### src/rtl/ctrl_pkg.sv
// Shared constants for the multi-cycle RISC-V main control unit and alu_control.
// Holds opcode values, alu_op codes, state encoding and datapath mux selects.
package ctrl_pkg;

  localparam logic [6:0] OP_LOAD   = 7'b0000011;
  localparam logic [6:0] OP_STORE  = 7'b0100011;
  localparam logic [6:0] OP_R      = 7'b0110011;
  localparam logic [6:0] OP_I      = 7'b0010011;
  localparam logic [6:0] OP_BRANCH = 7'b1100011;

  // alu_op is the contract with alu_control: FUNCT asks it to decode funct3.
  localparam logic [1:0] ALUOP_ADD   = 2'b00;
  localparam logic [1:0] ALUOP_SUB   = 2'b01;
  localparam logic [1:0] ALUOP_FUNCT = 2'b10;

  localparam logic [2:0] F3_BEQ = 3'b000;
  localparam logic [2:0] F3_BNE = 3'b001;

  localparam logic [3:0] S_IDLE     = 4'd0;
  localparam logic [3:0] S_FETCH    = 4'd1;
  localparam logic [3:0] S_DECODE   = 4'd2;
  localparam logic [3:0] S_MEM_ADDR = 4'd3;
  localparam logic [3:0] S_MEM_RD   = 4'd4;
  localparam logic [3:0] S_MEM_WB   = 4'd5;
  localparam logic [3:0] S_MEM_WR   = 4'd6;
  localparam logic [3:0] S_EXEC_R   = 4'd7;
  localparam logic [3:0] S_EXEC_I   = 4'd8;
  localparam logic [3:0] S_ALU_WB   = 4'd9;
  localparam logic [3:0] S_BRANCH   = 4'd10;
  localparam logic [3:0] S_TRAP     = 4'd11;

  localparam logic [1:0] SRCA_PC    = 2'b00;
  localparam logic [1:0] SRCA_OLDPC = 2'b01;
  localparam logic [1:0] SRCA_REG   = 2'b10;

  localparam logic [1:0] SRCB_REG  = 2'b00;
  localparam logic [1:0] SRCB_FOUR = 2'b01;
  localparam logic [1:0] SRCB_IMM  = 2'b10;

  localparam logic [1:0] RES_ALUOUT = 2'b00;
  localparam logic [1:0] RES_MDR    = 2'b01;
  localparam logic [1:0] RES_ALU    = 2'b10;

  function automatic logic is_mem_op(input logic [6:0] op);
    return (op == OP_LOAD) || (op == OP_STORE);
  endfunction

endpackage

### src/rtl/main_control_fsm.sv
// Multi-cycle main control FSM: sequences fetch/decode/execute/memory/writeback
// and drives datapath strobes, mux selects and alu_op from the state register.
module main_control_fsm
  import ctrl_pkg::*;
#(
  parameter bit RESET_TRAP_STICKY = 1'b1
) (
  input  logic       clk,
  input  logic       rst_n,
  input  logic [6:0] opcode,
  input  logic [2:0] funct3,
  input  logic       zero,
  input  logic       mem_ready,
  output logic       mem_read,
  output logic       mem_write,
  output logic       i_or_d,
  output logic       ir_write,
  output logic       pc_write,
  output logic       reg_write,
  output logic [1:0] alu_src_a,
  output logic [1:0] alu_src_b,
  output logic [1:0] alu_op,
  output logic [1:0] result_src,
  output logic       halted,
  output logic [3:0] dbg_state
);

  logic [3:0] r_state;
  logic [3:0] w_next_state;

  always_ff @(posedge clk or negedge rst_n) begin
    if (!rst_n) r_state <= S_IDLE;
    else        r_state <= w_next_state;
  end

  always_comb begin
    w_next_state = r_state;
    case (r_state)
      S_IDLE:   w_next_state = S_FETCH;
      S_FETCH:  if (mem_ready) w_next_state = S_DECODE;
      S_DECODE: begin
        if (is_mem_op(opcode))       w_next_state = S_MEM_ADDR;
        else if (opcode == OP_R)      w_next_state = S_EXEC_R;
        else if (opcode == OP_I)      w_next_state = S_EXEC_I;
        else if (opcode == OP_BRANCH) w_next_state = S_BRANCH;
        else                          w_next_state = S_TRAP;
      end
      S_MEM_ADDR: w_next_state = (opcode == OP_LOAD) ? S_MEM_RD : S_MEM_WR;
      S_MEM_RD:   if (mem_ready) w_next_state = S_MEM_WB;
      S_MEM_WB:   w_next_state = S_FETCH;
      S_MEM_WR:   if (mem_ready) w_next_state = S_FETCH;
      S_EXEC_R:   w_next_state = S_ALU_WB;
      S_EXEC_I:   w_next_state = S_ALU_WB;
      S_ALU_WB:   w_next_state = S_FETCH;
      S_BRANCH:   w_next_state = S_FETCH;
      S_TRAP:     w_next_state = RESET_TRAP_STICKY ? S_TRAP : S_FETCH;
      default:    w_next_state = S_IDLE;
    endcase
  end

  // Only FETCH and BRANCH look at inputs; every other output is pure state decode.
  always_comb begin
    mem_read   = 1'b0;
    mem_write  = 1'b0;
    i_or_d     = 1'b0;
    ir_write   = 1'b0;
    pc_write   = 1'b0;
    reg_write  = 1'b0;
    alu_src_a  = SRCA_PC;
    alu_src_b  = SRCB_REG;
    alu_op     = ALUOP_ADD;
    result_src = RES_ALUOUT;
    halted     = 1'b0;
    case (r_state)
      S_FETCH: begin
        mem_read   = 1'b1;
        alu_src_b  = SRCB_FOUR;
        result_src = RES_ALU;
        ir_write   = mem_ready;
        pc_write   = mem_ready;
      end
      S_DECODE: begin
        alu_src_a = SRCA_OLDPC;
        alu_src_b = SRCB_IMM;
      end
      S_MEM_ADDR: begin
        alu_src_a = SRCA_REG;
        alu_src_b = SRCB_IMM;
      end
      S_MEM_RD: begin
        mem_read = 1'b1;
        i_or_d   = 1'b1;
      end
      S_MEM_WB: begin
        reg_write  = 1'b1;
        result_src = RES_MDR;
      end
      S_MEM_WR: begin
        mem_write = 1'b1;
        i_or_d    = 1'b1;
      end
      S_EXEC_R: begin
        alu_src_a = SRCA_REG;
        alu_src_b = SRCB_REG;
        alu_op    = ALUOP_FUNCT;
      end
      S_EXEC_I: begin
        alu_src_a = SRCA_REG;
        alu_src_b = SRCB_IMM;
        alu_op    = ALUOP_FUNCT;
      end
      S_ALU_WB: begin
        reg_write  = 1'b1;
        result_src = RES_ALUOUT;
      end
      S_BRANCH: begin
        alu_src_a  = SRCA_REG;
        alu_src_b  = SRCB_REG;
        alu_op     = ALUOP_SUB;
        result_src = RES_ALUOUT;
        if (funct3 == F3_BNE)      pc_write = ~zero;
        else if (funct3 == F3_BEQ) pc_write = zero;
      end
      S_TRAP:  halted = 1'b1;
      default: ;
    endcase
  end

  assign dbg_state = r_state;

endmodule
### config.mk
export PLATFORM = ihp-sg13g2
export DESIGN_NAME = main_control_fsm
export DESIGN_NICKNAME = d
export VERILOG_FILES = /design/src/rtl/ctrl_pkg.sv /design/src/rtl/main_control_fsm.sv
export SDC_FILE = /design/constraint.sdc
export NUM_CORES = 1
export LEC_CHECK = 0
export BUFFER_PORTS_ARGS = -buffer_cell sg13g2_buf_2
export CAP_MARGIN = 25
export CORE_AREA = 25 25 88 91
export DETAILED_ROUTE_END_ITERATION = 7
export DIE_AREA = 0 0 113 116
export MAX_ROUTING_LAYER = Metal4
export PLACE_DENSITY = 0.51
export SKIP_LAST_GASP = 1
export SYNTH_ARGS = -nofsm -noshare
export SYNTH_HDL_FRONTEND = slang
export SYNTH_SLANG_ARGS = --single-unit
### constraint.sdc
create_clock -name clk -period 1.3 [get_ports clk]
set_input_delay 0.13 -clock clk [delete_from_list [all_inputs] [get_ports clk]]
set_output_delay 0.13 -clock clk [all_outputs]
set_load 0.05 [all_outputs]
Yosys cells after proc, flatten, opt, wreduce, memory -nomap -nowiden
Index checks and enable logic that the tools add are counted.

Bits in registers: 4. Input port bits: 14. Output and inout bits: 19. Logic and storage cells: 55.

Equal/unequal tests: 20. Muxes and demuxes: 22. Bitwise operators: 1. Reduce and logical (&&, ||, !) cells: 11.

Operator list (count): $pmux W4 S8 (1); $mux W4 (5); $eq A4 B3 Y1 const B (4); $eq A4 B4 Y1 const B (4); $pmux W2 S2 (4); $eq A7 B6 Y1 const B (2); $mux W1 (9); $eq A4 B2 Y1 const B (2); $reduce_or A2 Y1 (4); $reduce_or A4 Y1 (2); $eq A7 B2 Y1 const B (1); $eq A7 B5 Y1 const B (1); $eq A7 B7 Y1 const B (1); $ne A2 B2 Y1 const B (3); $eq A4 B1 Y1 const B (1); $logic_not A4 Y1 (1); $mux W2 (2); $eq A3 B1 Y1 const B (1); $logic_not A3 Y1 (1); $reduce_and A3 Y1 (1); $reduce_or A3 Y1 (1); $pmux W1 S2 (1); $logic_or A1 B1 Y1 (1); $not A1 Y1 (1).

Logic depth before layout (Yosys ltp)
Gate-level depths: netlist of the first run.

Depth after elaboration: 6. Mapped depth: 5. Gate-level depth less buffers: 4.

Worst setup path before layout of the first run
No wires, ideal clock.

Path type: register -> output. From: reg r_state[1] (netlist: dbg_state[1]). To: out pc_write. Data arrival time: 1.295 ns. Data required time: 1.170 ns. Slack: -0.125 ns. Stages on the path, launching flop included: 5. Path buffers: 1. Cell sequence: dfrbpq_1 > buf_2 > nand2b_1 > nor2_1 > a21o_1.

Longest elaborated chain between the ends: 2. Elaborated cells between the ends (all ways): 3. Classes of those cells: eq/ne (2); mux (1).

RTL lines: start, declared (RTL line main_control_fsm.sv:28) `logic [3:0] r_state;`; start signal, assigned (RTL line main_control_fsm.sv:33) `else r_state <= w_next_state;`; $eq A4 B4 Y1 or $eq A4 B1 Y1 (tied branches) (RTL line main_control_fsm.sv:74) `case (r_state)`; $pmux W1 S2 (*) (RTL line main_control_fsm.sv:74); end, declared (RTL line main_control_fsm.sv:18) `output logic pc_write,`.

Mark *: on every way between the ends. The rest lies on a longest branch, timed or not.

Worst setup path in the final report of the first run
From: reg r_state[0] (netlist: dbg_state[0]). To: out alu_src_b[0].

Longest elaborated chain between the ends: 3. Elaborated cells between the ends (all ways): 6. Classes of those cells: eq/ne (4); mux (1); reduce/logical (1).

RTL lines: $eq A4 B2 Y1 or $eq A4 B4 Y1 (tied branches) (RTL line main_control_fsm.sv:74); $reduce_or A3 Y1 (no line); $pmux W2 S2 (*) (RTL line main_control_fsm.sv:74); end, declared (RTL line main_control_fsm.sv:21) `output logic [1:0] alu_src_b,`.

Marks and branches as above.

==> results of run 1 <==
[final timing paths]
kind / start / endpoint / slack (ns) / depth (start not counted)
worst min-delay path: rst_n / dbg_state[2] / 0.19 / 1
max in group asynchronous: rst_n / dbg_state[0] / 1.09 / 1
min in group clk: opcode[6] / dbg_state[2] / 0.23 / 3
worst min register to register: dbg_state[3] / dbg_state[2] / 0.37 / 1
worst max-delay path: dbg_state[0] / alu_src_b[0] / 0.16 / 4
worst max register to register: dbg_state[0] / dbg_state[1] / 0.32 / 5
[final cells by class]
class	instances	area (sq um)	area share (%)
repair buffers	36	319	27.8
flip-flops and latches	4	196	17.1
inverters	2	10.9	0.949
multi-input cells	60	593	51.7
clock buffers	3	27.2	2.37
[cell usage after synthesis (all sizes together)]
cell type  number
inv             2
nand2           2
or4             1
nand2b          5
nand3           2
nand4           1
buf             4
a22oi           3
or2             1
nand3b          1
dfrbpq          4
nor2           11
nor2b           8
xnor2           3
nor3            2
a21o            3
and2            3
or3             2
o21ai           7
a21oi           5
[worst register-to-register path: stages, from the launching register on]
cell and delay [ns]:
sg13g2_dfrbpq_1 0.25, sg13g2_buf_1 0.19, sg13g2_nor2b_1 0.15, sg13g2_a22oi_1 0.09, sg13g2_o21ai_1 0.09, sg13g2_a21o_1 0.08
[metal layers]
metal   track usage, %  part of all wire (%)  vias up
Metal1               -                     -      311
Metal2            6.96                    53      250
Metal5               -                     0        -
Metal3            4.54                    47        0
Metal4               0                     0        0
[power groups by stage]
stage / registers [mW] / logic [mW] / clock network, mW
after floorplan: 0.356 / 0.645 / 0
after detailed placement: 0.303 / 0.929 / 0
after global placement: 0.299 / 0.935 / 0
final: 0.297 / 0.922 / 0.0745
after CTS: 0.302 / 0.933 / 0.0756
after global routing: 0.307 / 0.997 / 0.0855
[cells by family (layout without fill, tap and decap cells)]
kind of cell | after synthesis | count (layout) | synth area share [%]
xor+xnor | 3 | 3 | 5.14
flops | 4 | 4 | 23.1
simple gates | 39 | 39 | 42.8
buf+inv | 6 | 41 | 7.71
compound gates | 18 | 18 | 21.2
[layout by cell type (no fill, tap or decap), drive strengths merged]
| master | instances |
|---|---|
| buf | 39 |
| nor2 | 11 |
| nor2b | 8 |
| o21ai | 7 |
| a21oi | 5 |
| nand2b | 5 |
| dfrbpq | 4 |
| and2 | 3 |
| xnor2 | 3 |
| a21o | 3 |
| a22oi | 3 |
| nand3 | 2 |
| nand2 | 2 |
| inv | 2 |
| nor3 | 2 |
| or3 | 2 |
| or2 | 1 |
| nand4 | 1 |
| or4 | 1 |
| nand3b | 1 |
==> summary.txt, run 1 <==
Placement
  – Total cell area at the placement stage: 1120 sq um
  – Global placer's final weighted congestion: 0.619
  – HPWL after detailed placement: 2190 um
  – Number of instances in the placed design: 102
  – Place WS: 0.303 ns
  – Number of buffers added on ports: 32

GRT
  – Vias in the first global route: 627
  – Maximum number of pins on one net before global-route repair: 9
  – Global-route wire length before repair: 3970 um
  – All-Layer GR Usage: 3.89%
  – Remaining global-route overflow: 0
  – Antenna violations before repair: 0

Floorplanning
  – Die Outline Area: 13100 sq um
  – TAP cells: 0
  – Number of top-level pins: 33
  – Vertical die dimension: 116 um
  – Core outline area: 4010 sq um
  – Number of placement rows: 17
  – Horizontal extent of the die: 113 um
  – Starting density of the core: 21.1%

Power and ir drop
  – VDD IR-drop max: 0.00436 V
  – Overall power: 1.29 mW
  – Part of the total power dissipated in the clock network: 5.8%
  – Leakage power: 179 nW
  – Psw: 0.714 mW
  – Share of power burned in combinational logic: 71.3%
  – Register share of total power: 23.0%
  – Power per unit of standard cell area: 1130 nW/um^2
  – Int Power: 0.580 mW
  – Fraction of power spent switching nets: 55.2%

Synthesis
  – Portion of the post-synthesis area used by sequential elements: 23.1%
  – Yosys warnings: 1
  – Number of unique standard cell types used by synthesis: 26
  – Synthesized netlist net count: 84
  – Cell Area, Synth: 847 sq um
  – Post-synth top area cell: sg13g2_dfrbpq_1
  – Flop and latch count out of synthesis: 4
  – Share of the synthesized area in the top cell type: 23.1%
  – Mean instance size in the synthesized netlist: 12.1 sq um
  – Main area contributors after synthesis: sg13g2_dfrbpq_1 23%, sg13g2_nor2b_1 8.6%, sg13g2_nor2_1 7.7%
  – Cells after Synth: 70

Setup path
  – CP Cell Sequence: buf_1 -> nor2b_1 -> and2_1 -> buf_2
  – Buffer and inverter count on the worst path: 2
  – CP delay by family, top: buffers and inverters
  – Critical Path Max Stage Delay: 0.25 ns
  – Data arrival time of the worst path: 1.01 ns
  – Sort of element at the start of the critical path: flop
  – Worst setup path category: flop to output port
  – Worst path required time: 1.17 ns
  – Cell with the largest stage delay on the worst path: sg13g2_dfrbpq_1
  – Crit Path Max Fanout: 8
  – Sort of element at the end of the critical path: output port

STA
  – Relative slew slack: 93.8%
  – Actual slew at the worst max-slew pin: 0.155 ns
  – Final setup viols: 0
  – Min Clock Period, post-route: 1.14 ns
  – Hold slack final: 0.188 ns
  – Final Hold Fails: 0
  – Number of max-fanout violations in the final report: 0
  – Setup repair after global routing missed its margin: no
  – Slew Limit Fails: 0
  – Post-Route Setup TNS: 0 ns
  – Final period util: 87.7%
  – Fmax achieved: 0.877 GHz
  – Setup clock skew after layout: 0.00129 ns
  – Worst setup slack after layout: 0.160 ns

Min path
  – Hold crit path type: input port to async pin

Status
  – Run status: complete, no violations

Routing
  – Drc violations: 0
  – Via count: 561
  – Number of iterations in the first detailed-routing pass: 2
  – Drt via density: 5.34
  – Number of violations reported at the end of detailed-routing iteration 0: 42
  – Total wirelength of the detailed-routed design: 2560 um
  – Metal3 WL post-DR: 1200 um
  – Average routed wire per standard cell: 24.4 um
  – Routed length on Metal2: 1360 um
  – Antenna Nets Post-Route: 0
  – Routed length on Metal4: 0 um

CTS
  – Total of cells resized after clock tree synthesis: 0
  – Number of post-CTS setup repair buffers: 0
  – Number of buffers created by CTS: 3
  – Clk Tree Root Cell: sg13g2_buf_2
  – Clock-pin slew of the registers on the worst-case setup and hold paths: 0.03 ns
  – Buffer depth of the longest clock path: 2
  – Total of hold buffers inserted after clock tree synthesis: 0
  – TritonCTS clock tree: built
  – Number of H-tree branching levels: 1
  – Clock network latency to the later pin of the worst-skew pair: 0.14 ns
  – CTS Sinks: 4

Cells and area
  – Share of cells above drive strength 1: 39.0%
  – Count of inserted antenna diode cells: 0
  – Filler Cell Count: 299
  – Post-layout nets: 121
  – Area delta synth->final: 35.3%
  – Max FFs per register: 4
  – Design Area, Final: 1150 sq um
  – Final Non-Filler Cells: 105
  – Utilization of the core after routing: 28.6%

Run
  – Number of max-capacitance violations reported: 0
(Power assumes the default switching activity.)
==> run 2, diff against run 1 <==
--- a/config.mk
+++ b/config.mk
@@ -8,10 +8,12 @@
 export BUFFER_PORTS_ARGS = -buffer_cell sg13g2_buf_2
 export CAP_MARGIN = 25
 export CORE_AREA = 25 25 88 91
+export CTS_CLUSTER_SIZE = 4
 export DETAILED_ROUTE_END_ITERATION = 7
 export DIE_AREA = 0 0 113 116
 export MAX_ROUTING_LAYER = Metal4
 export PLACE_DENSITY = 0.51
+export RECOVER_POWER = 25
 export SKIP_LAST_GASP = 1
 export SYNTH_ARGS = -nofsm -noshare
 export SYNTH_HDL_FRONTEND = slang
==> run 2 against run 1 <==
Clock skew about the same; clock power about the same; largest power group unchanged; cell count unchanged; routed wire length down 0.16%; critical path type unchanged; count of clock-buffer cells in the layout unchanged; fmax about the same; register-to-register slack about the same; hold slack better by 0.040 ns; sequential power about the same; critical path depth unchanged.
==> summary.txt, run 2 (same netlist as run 1, synthesis figures left out) <==
Setup path
  – CP delay by family, top: buffers and inverters
  – Data arrival time of the worst path: 1.01 ns
  – Critical Path Max Stage Delay: 0.25 ns
  – Crit Path Max Fanout: 8
  – CP Cell Sequence: buf_1 -> nor2b_1 -> and2_1 -> buf_2
  – R2r worst-path depth: 5
  – Worst path required time: 1.17 ns
  – Sort of element at the end of the critical path: output port
  – Number of logic stages on the critical path including buffering: 4
  – Buffer and inverter count on the worst path: 2
  – Cell with the largest stage delay on the worst path: sg13g2_dfrbpq_1
  – Sort of element at the start of the critical path: flop
  – Worst setup path category: flop to output port

CTS
  – Total of hold buffers inserted after clock tree synthesis: 0
  – Clk Tree Root Cell: sg13g2_buf_2
  – Clock-pin slew of the registers on the worst-case setup and hold paths: 0.03 ns
  – Number of H-tree branching levels: 1
  – Total of cells resized after clock tree synthesis: 0
  – CTS Sinks: 4
  – Number of post-CTS setup repair buffers: 0
  – Number of buffers created by CTS: 3
  – Buffer depth of the longest clock path: 2
  – Clock network latency to the later pin of the worst-skew pair: 0.14 ns
  – TritonCTS clock tree: built

Placement
  – HPWL after detailed placement: 2190 um
  – Global placer's final weighted congestion: 0.619
  – Number of buffers added on ports: 32
  – Total cell area at the placement stage: 1120 sq um
  – Number of instances in the placed design: 102

Min path
  – Hold crit path type: input port to async pin

Routing
  – Number of iterations in the first detailed-routing pass: 2
  – Routed length on Metal2: 1360 um
  – Routed length on Metal4: 0 um
  – Number of violations reported at the end of detailed-routing iteration 0: 42
  – Drc violations: 0
  – Metal3 WL post-DR: 1200 um
  – Average routed wire per standard cell: 24.3 um
  – Drt via density: 5.34
  – Via count: 561
  – Total wirelength of the detailed-routed design: 2550 um
  – Antenna Nets Post-Route: 0

STA
  – Fmax achieved: 0.877 GHz
  – Post-Route Setup TNS: 0 ns
  – Min Clock Period, post-route: 1.14 ns
  – Final setup viols: 0
  – Slew Limit Fails: 0
  – Final period util: 87.7%
  – Setup clock skew after layout: 0.00129 ns
  – Actual slew at the worst max-slew pin: 0.222 ns
  – Relative slew slack: 91.2%
  – Final Hold Fails: 0
  – Number of max-fanout violations in the final report: 0
  – Setup repair after global routing missed its margin: no
  – Hold slack final: 0.228 ns

GRT
  – Antenna violations before repair: 0
  – Maximum number of pins on one net before global-route repair: 9
  – Vias in the first global route: 627
  – Metal3 track utilization from global routing: 4.54%
  – Metal2 capacity usage during global routing: 6.96%
  – Global-route wire length before repair: 3970 um
  – Remaining global-route overflow: 0
  – Gr busiest metal: Metal2
  – Global routing usage on Metal4: 0%
  – All-Layer GR Usage: 3.89%

Floorplanning
  – Die Outline Area: 13100 sq um
  – Starting density of the core: 21.1%
  – Number of placement rows: 17
  – Horizontal extent of the die: 113 um
  – Core outline area: 4010 sq um
  – Number of top-level pins: 33
  – TAP cells: 0
  – Vertical die dimension: 116 um

Cells and area
  – Design Area, Final: 1140 sq um
  – Sequential cell area: 196 sq um
  – Post-layout nets: 121
  – Footprint of the multi-input gates: 593 sq um
  – Max FFs per register: 4
  – Leading cell type in the layout, fill and taps excluded: sg13g2_buf_2
  – Final Non-Filler Cells: 105
  – Area delta synth->final: 34.7%
  – Filler Cell Count: 302
  – Share of cells above drive strength 1: 36.2%
  – Commonest non-fill, non-tap cells in the layout: 32 x sg13g2_buf_2, 8 x sg13g2_nor2b_1, 7 x sg13g2_nor2_1, 7 x sg13g2_o21ai_1, 7 x sg13g2_buf_1
  – Count of inserted antenna diode cells: 0

Power and ir drop
  – Power per unit of standard cell area: 1130 nW/um^2
  – Overall power: 1.29 mW
  – Leakage power: 179 nW
  – VDD IR-drop max: 0.00436 V

Status
  – Run status: complete, no violations

Run
  – Number of max-capacitance violations reported: 0
run 2: changes by cell type in the layout (fill, tap and decap cells not counted):
cell / delta
sg13g2_buf_1: +3
sg13g2_buf_2: -3
run 2: metrics by stage:
step	utilization (%)	setup WS, ns
after floorplan	-	0.0473
after global placement	27.9	0.333
after detailed placement	27.9	0.303
after CTS	28.6	0.153
after global routing	28.5	0.0601
final	28.5	0.159
run 2: layer usage:
layer   up-vias  share of wire (%)
Metal2      250                 53
Metal3        0                 47
Metal1      311                  -
Metal5        -                  0
Metal4        0                  0
run 2: final timing paths:
kind	start	to	slack (ns)
max in group asynchronous	rst_n	dbg_state[0]	1.05
min in group clk	opcode[6]	dbg_state[2]	0.23
setup / recovery	dbg_state[0]	alu_src_b[0]	0.16
hold reg to reg	dbg_state[3]	dbg_state[2]	0.37
setup reg to reg	dbg_state[0]	dbg_state[1]	0.32
hold / removal	rst_n	dbg_state[2]	0.23
run 2: power breakdown:
part / internal, mW / switching [mW]
Combinational: 0.290 / 0.627
Clock: 0.0449 / 0.0294
Sequential: 0.240 / 0.0570
run 2: area by class of cell:
type                            count  share of cell area (%)
Timing Repair Buffer               36                    27.5
Sequential cell                     4                    17.2
Clock buffer                        3                    2.38
Multi-Input combinational cell     60                    52.0
Inverter                            2                   0.954
==> run 3, diff against run 2 <==
--- a/config.mk
+++ b/config.mk
@@ -5,6 +5,7 @@
 export SDC_FILE = /design/constraint.sdc
 export NUM_CORES = 1
 export LEC_CHECK = 0
+export ABC_AREA = 1
 export BUFFER_PORTS_ARGS = -buffer_cell sg13g2_buf_2
 export CAP_MARGIN = 25
 export CORE_AREA = 25 25 88 91
@@ -12,7 +13,6 @@
 export DETAILED_ROUTE_END_ITERATION = 7
 export DIE_AREA = 0 0 113 116
 export MAX_ROUTING_LAYER = Metal4
-export PLACE_DENSITY = 0.51
 export RECOVER_POWER = 25
 export SKIP_LAST_GASP = 1
 export SYNTH_ARGS = -nofsm -noshare
==> run 3 against run 2 <==
Fmax up 3.8%; routed wire length is 0.86% higher; design area rose by 0.95%; hold slack worse by 0.0027 ns; register-to-register slack better by 0.10 ns; total power is 1.7% higher; clock skew barely moved; count of clock-buffer cells in the layout unchanged; via count grew 0.71%; critical path type unchanged; largest power group unchanged.
==> summary.txt, run 3 <==
Status
  – Run status: complete, no violations

Power and ir drop
  – Psw: 0.756 mW
  – Int Power: 0.555 mW
  – Leakage power: 183 nW
  – Power per unit of standard cell area: 1140 nW/um^2
  – Share of power burned in combinational logic: 69.9%
  – Part of the total power dissipated in the clock network: 5.8%
  – Register share of total power: 24.3%
  – VDD IR-drop max: 0.00386 V
  – Overall power: 1.31 mW
  – Fraction of power spent switching nets: 57.7%

CTS
  – Total of hold buffers inserted after clock tree synthesis: 0
  – Number of post-CTS setup repair buffers: 0
  – Number of buffers created by CTS: 3
  – Clock-pin slew of the registers on the worst-case setup and hold paths: 0.03 ns
  – Clock network latency to the later pin of the worst-skew pair: 0.14 ns
  – CTS Sinks: 4
  – TritonCTS clock tree: built
  – Buffer depth of the longest clock path: 2
  – Clk Tree Root Cell: sg13g2_buf_2
  – Total of cells resized after clock tree synthesis: 0
  – Number of H-tree branching levels: 1

Cells and area
  – Leading cell type in the layout, fill and taps excluded: sg13g2_buf_2
  – Commonest non-fill, non-tap cells in the layout: 32 x sg13g2_buf_2, 16 x sg13g2_nand2_1, 12 x sg13g2_inv_1, 9 x sg13g2_nor2_1, 7 x sg13g2_nor2_2
  – Max FFs per register: 4
  – Post-layout nets: 130
  – Count of inserted antenna diode cells: 0
  – Utilization of the core after routing: 28.7%
  – Area delta synth->final: 37.7%
  – Share of cells above drive strength 1: 46.5%
  – Final Non-Filler Cells: 114

Placement
  – Global placer's final weighted congestion: 0.676
  – HPWL after detailed placement: 2280 um
  – Number of buffers added on ports: 32
  – Place WS: 0.355 ns
  – Number of instances in the placed design: 111

Synthesis
  – Cells after Synth: 80
  – Synthesized netlist net count: 94
  – Prevailing post-synth register cell: sg13g2_dfrbpq_1
  – Number of unique standard cell types used by synthesis: 20
  – Flop and latch count out of synthesis: 4
  – Share of the synthesized area in the top cell type: 23.4%
  – Cell Area, Synth: 836 sq um
  – Yosys warnings: 1
  – Mean instance size in the synthesized netlist: 10.5 sq um
  – Post-synth top area cell: sg13g2_dfrbpq_1
  – Portion of the post-synthesis area used by sequential elements: 23.4%
  – Most used standard cells in the synthesized netlist: 16 x sg13g2_nand2_1, 13 x sg13g2_inv_1, 9 x sg13g2_nor2_1
  – Cell with the most instances after synthesis: sg13g2_nand2_1
  – Main area contributors after synthesis: sg13g2_dfrbpq_1 23%, sg13g2_nand2_1 14%, sg13g2_nor2_2 9.1%

Floorplanning
  – Core outline area: 4010 sq um
  – Die Outline Area: 13100 sq um
  – Number of top-level pins: 33
  – Horizontal extent of the die: 113 um
  – TAP cells: 0
  – Starting density of the core: 20.9%
  – Vertical die dimension: 116 um
  – Number of placement rows: 17

GRT
  – Maximum number of pins on one net before global-route repair: 9
  – Vias in the first global route: 614
  – Remaining global-route overflow: 0
  – All-Layer GR Usage: 3.82%
  – Antenna violations before repair: 0
  – Global-route wire length before repair: 3950 um

Setup path
  – R2r worst-path depth: 6
  – Worst path required time: 1.17 ns
  – Crit path from: dbg_state[2]
  – Setup slack of the worst register-to-register path: 0.42 ns
  – Worst flop-to-flop path startpoint: dbg_state[1]
  – Sort of element at the start of the critical path: flop
  – Worst flop-to-flop path endpoint: dbg_state[2]
  – Data arrival time of the worst path: 0.97 ns
  – Sort of element at the end of the critical path: output port
  – Crit Path Max Fanout: 5
  – Worst setup path category: flop to output port

Min path
  – Hold crit path type: input port to async pin

STA
  – Slew Limit Fails: 0
  – Final Hold Fails: 0
  – Hold slack final: 0.226 ns
  – Actual slew at the worst max-slew pin: 0.226 ns
  – Relative slew slack: 91.0%
  – Min Clock Period, post-route: 1.10 ns
  – Setup clock skew after layout: 0.00148 ns
  – Fmax achieved: 0.910 GHz
  – Worst setup slack after layout: 0.201 ns
  – Number of max-fanout violations in the final report: 0
  – Setup repair after global routing missed its margin: no
  – Final setup viols: 0
  – Final period util: 84.5%

Routing
  – Total wirelength of the detailed-routed design: 2580 um
  – Number of violations reported at the end of detailed-routing iteration 0: 29
  – Number of iterations in the first detailed-routing pass: 4
  – Average routed wire per standard cell: 22.6 um
  – Via count: 565
  – Drc violations: 0
  – Drt via density: 4.96
  – Antenna Nets Post-Route: 0

Run
  – Number of max-capacitance violations reported: 0
[run 3: cell types whose count changed in the layout (fill, tap and decap cells not counted), sizes merged, moves of 4 or more]
cell | before | now
buf | 39 | 35
nor2 | 11 | 16
inv | 2 | 15
nor2b | 8 | 0
nand2 | 2 | 21
[run 3: cells by family (layout without fill, tap and decap cells)]
family | after synthesis | in the layout | synth area share [%]
compound gates | 9 | 9 | 9.76
buf+inv | 16 | 50 | 11.5
xor+xnor | 1 | 1 | 1.74
flops | 4 | 4 | 23.4
simple gates | 50 | 50 | 53.6
[run 3: routing by layer]
metal | vias up | global-route usage, % | wire (um)
Metal1 | 319 | - | -
Metal5 | - | - | 0
Metal3 | 2 | 3.72 | 952
Metal2 | 244 | 7.77 | 1620
Metal4 | 0 | 0 | 2
[run 3: worst max-delay path by stage]
stage | end | cells past startpoint
6_report | alu_src_a[1] | 6
5_1_grt | pc_write | 7
4_1_cts | alu_src_a[1] | 6
3_5_place_dp | alu_src_a[1] | 6
3_3_place_gp | pc_write | 7
2_1_floorplan | alu_src_a[1] | 5
[run 3: cell type report]
cell class | instances | area (sq um)
Fill cell | 291 | 2860
Multi-Input combinational cell | 60 | 546
Timing Repair Buffer | 32 | 285
Sequential cell | 4 | 203
Inverter | 15 | 90.7
Clock buffer | 3 | 27.2
[run 3: power groups by stage]
stage	Sequential (mW)	Clock [mW]	Combinational [mW]
after floorplan	0.391	0	0.593
after global placement	0.319	0	0.922
after detailed placement	0.320	0	0.925
after CTS	0.319	0.0791	0.929
after global routing	0.325	0.0844	0.986
final	0.318	0.0760	0.916
[run 3: critical path, stage by stage, from the launching register on]
cell	delay [ns]
sg13g2_dfrbpq_2	0.22
sg13g2_inv_4	0.04
sg13g2_nor2_2	0.09
sg13g2_inv_2	0.06
sg13g2_o21ai_1	0.15
sg13g2_or3_2	0.14
sg13g2_buf_2	0.14
[run 3: per-stage QoR]
step | setup TNS, ns | instance area [sq um]
2_1_floorplan | -0.0529 | 847
3_3_place_gp | 0 | 1130
3_5_place_dp | 0 | 1130
4_1_cts | 0 | 1160
5_1_grt | 0 | 1150
6_report | 0 | 1150
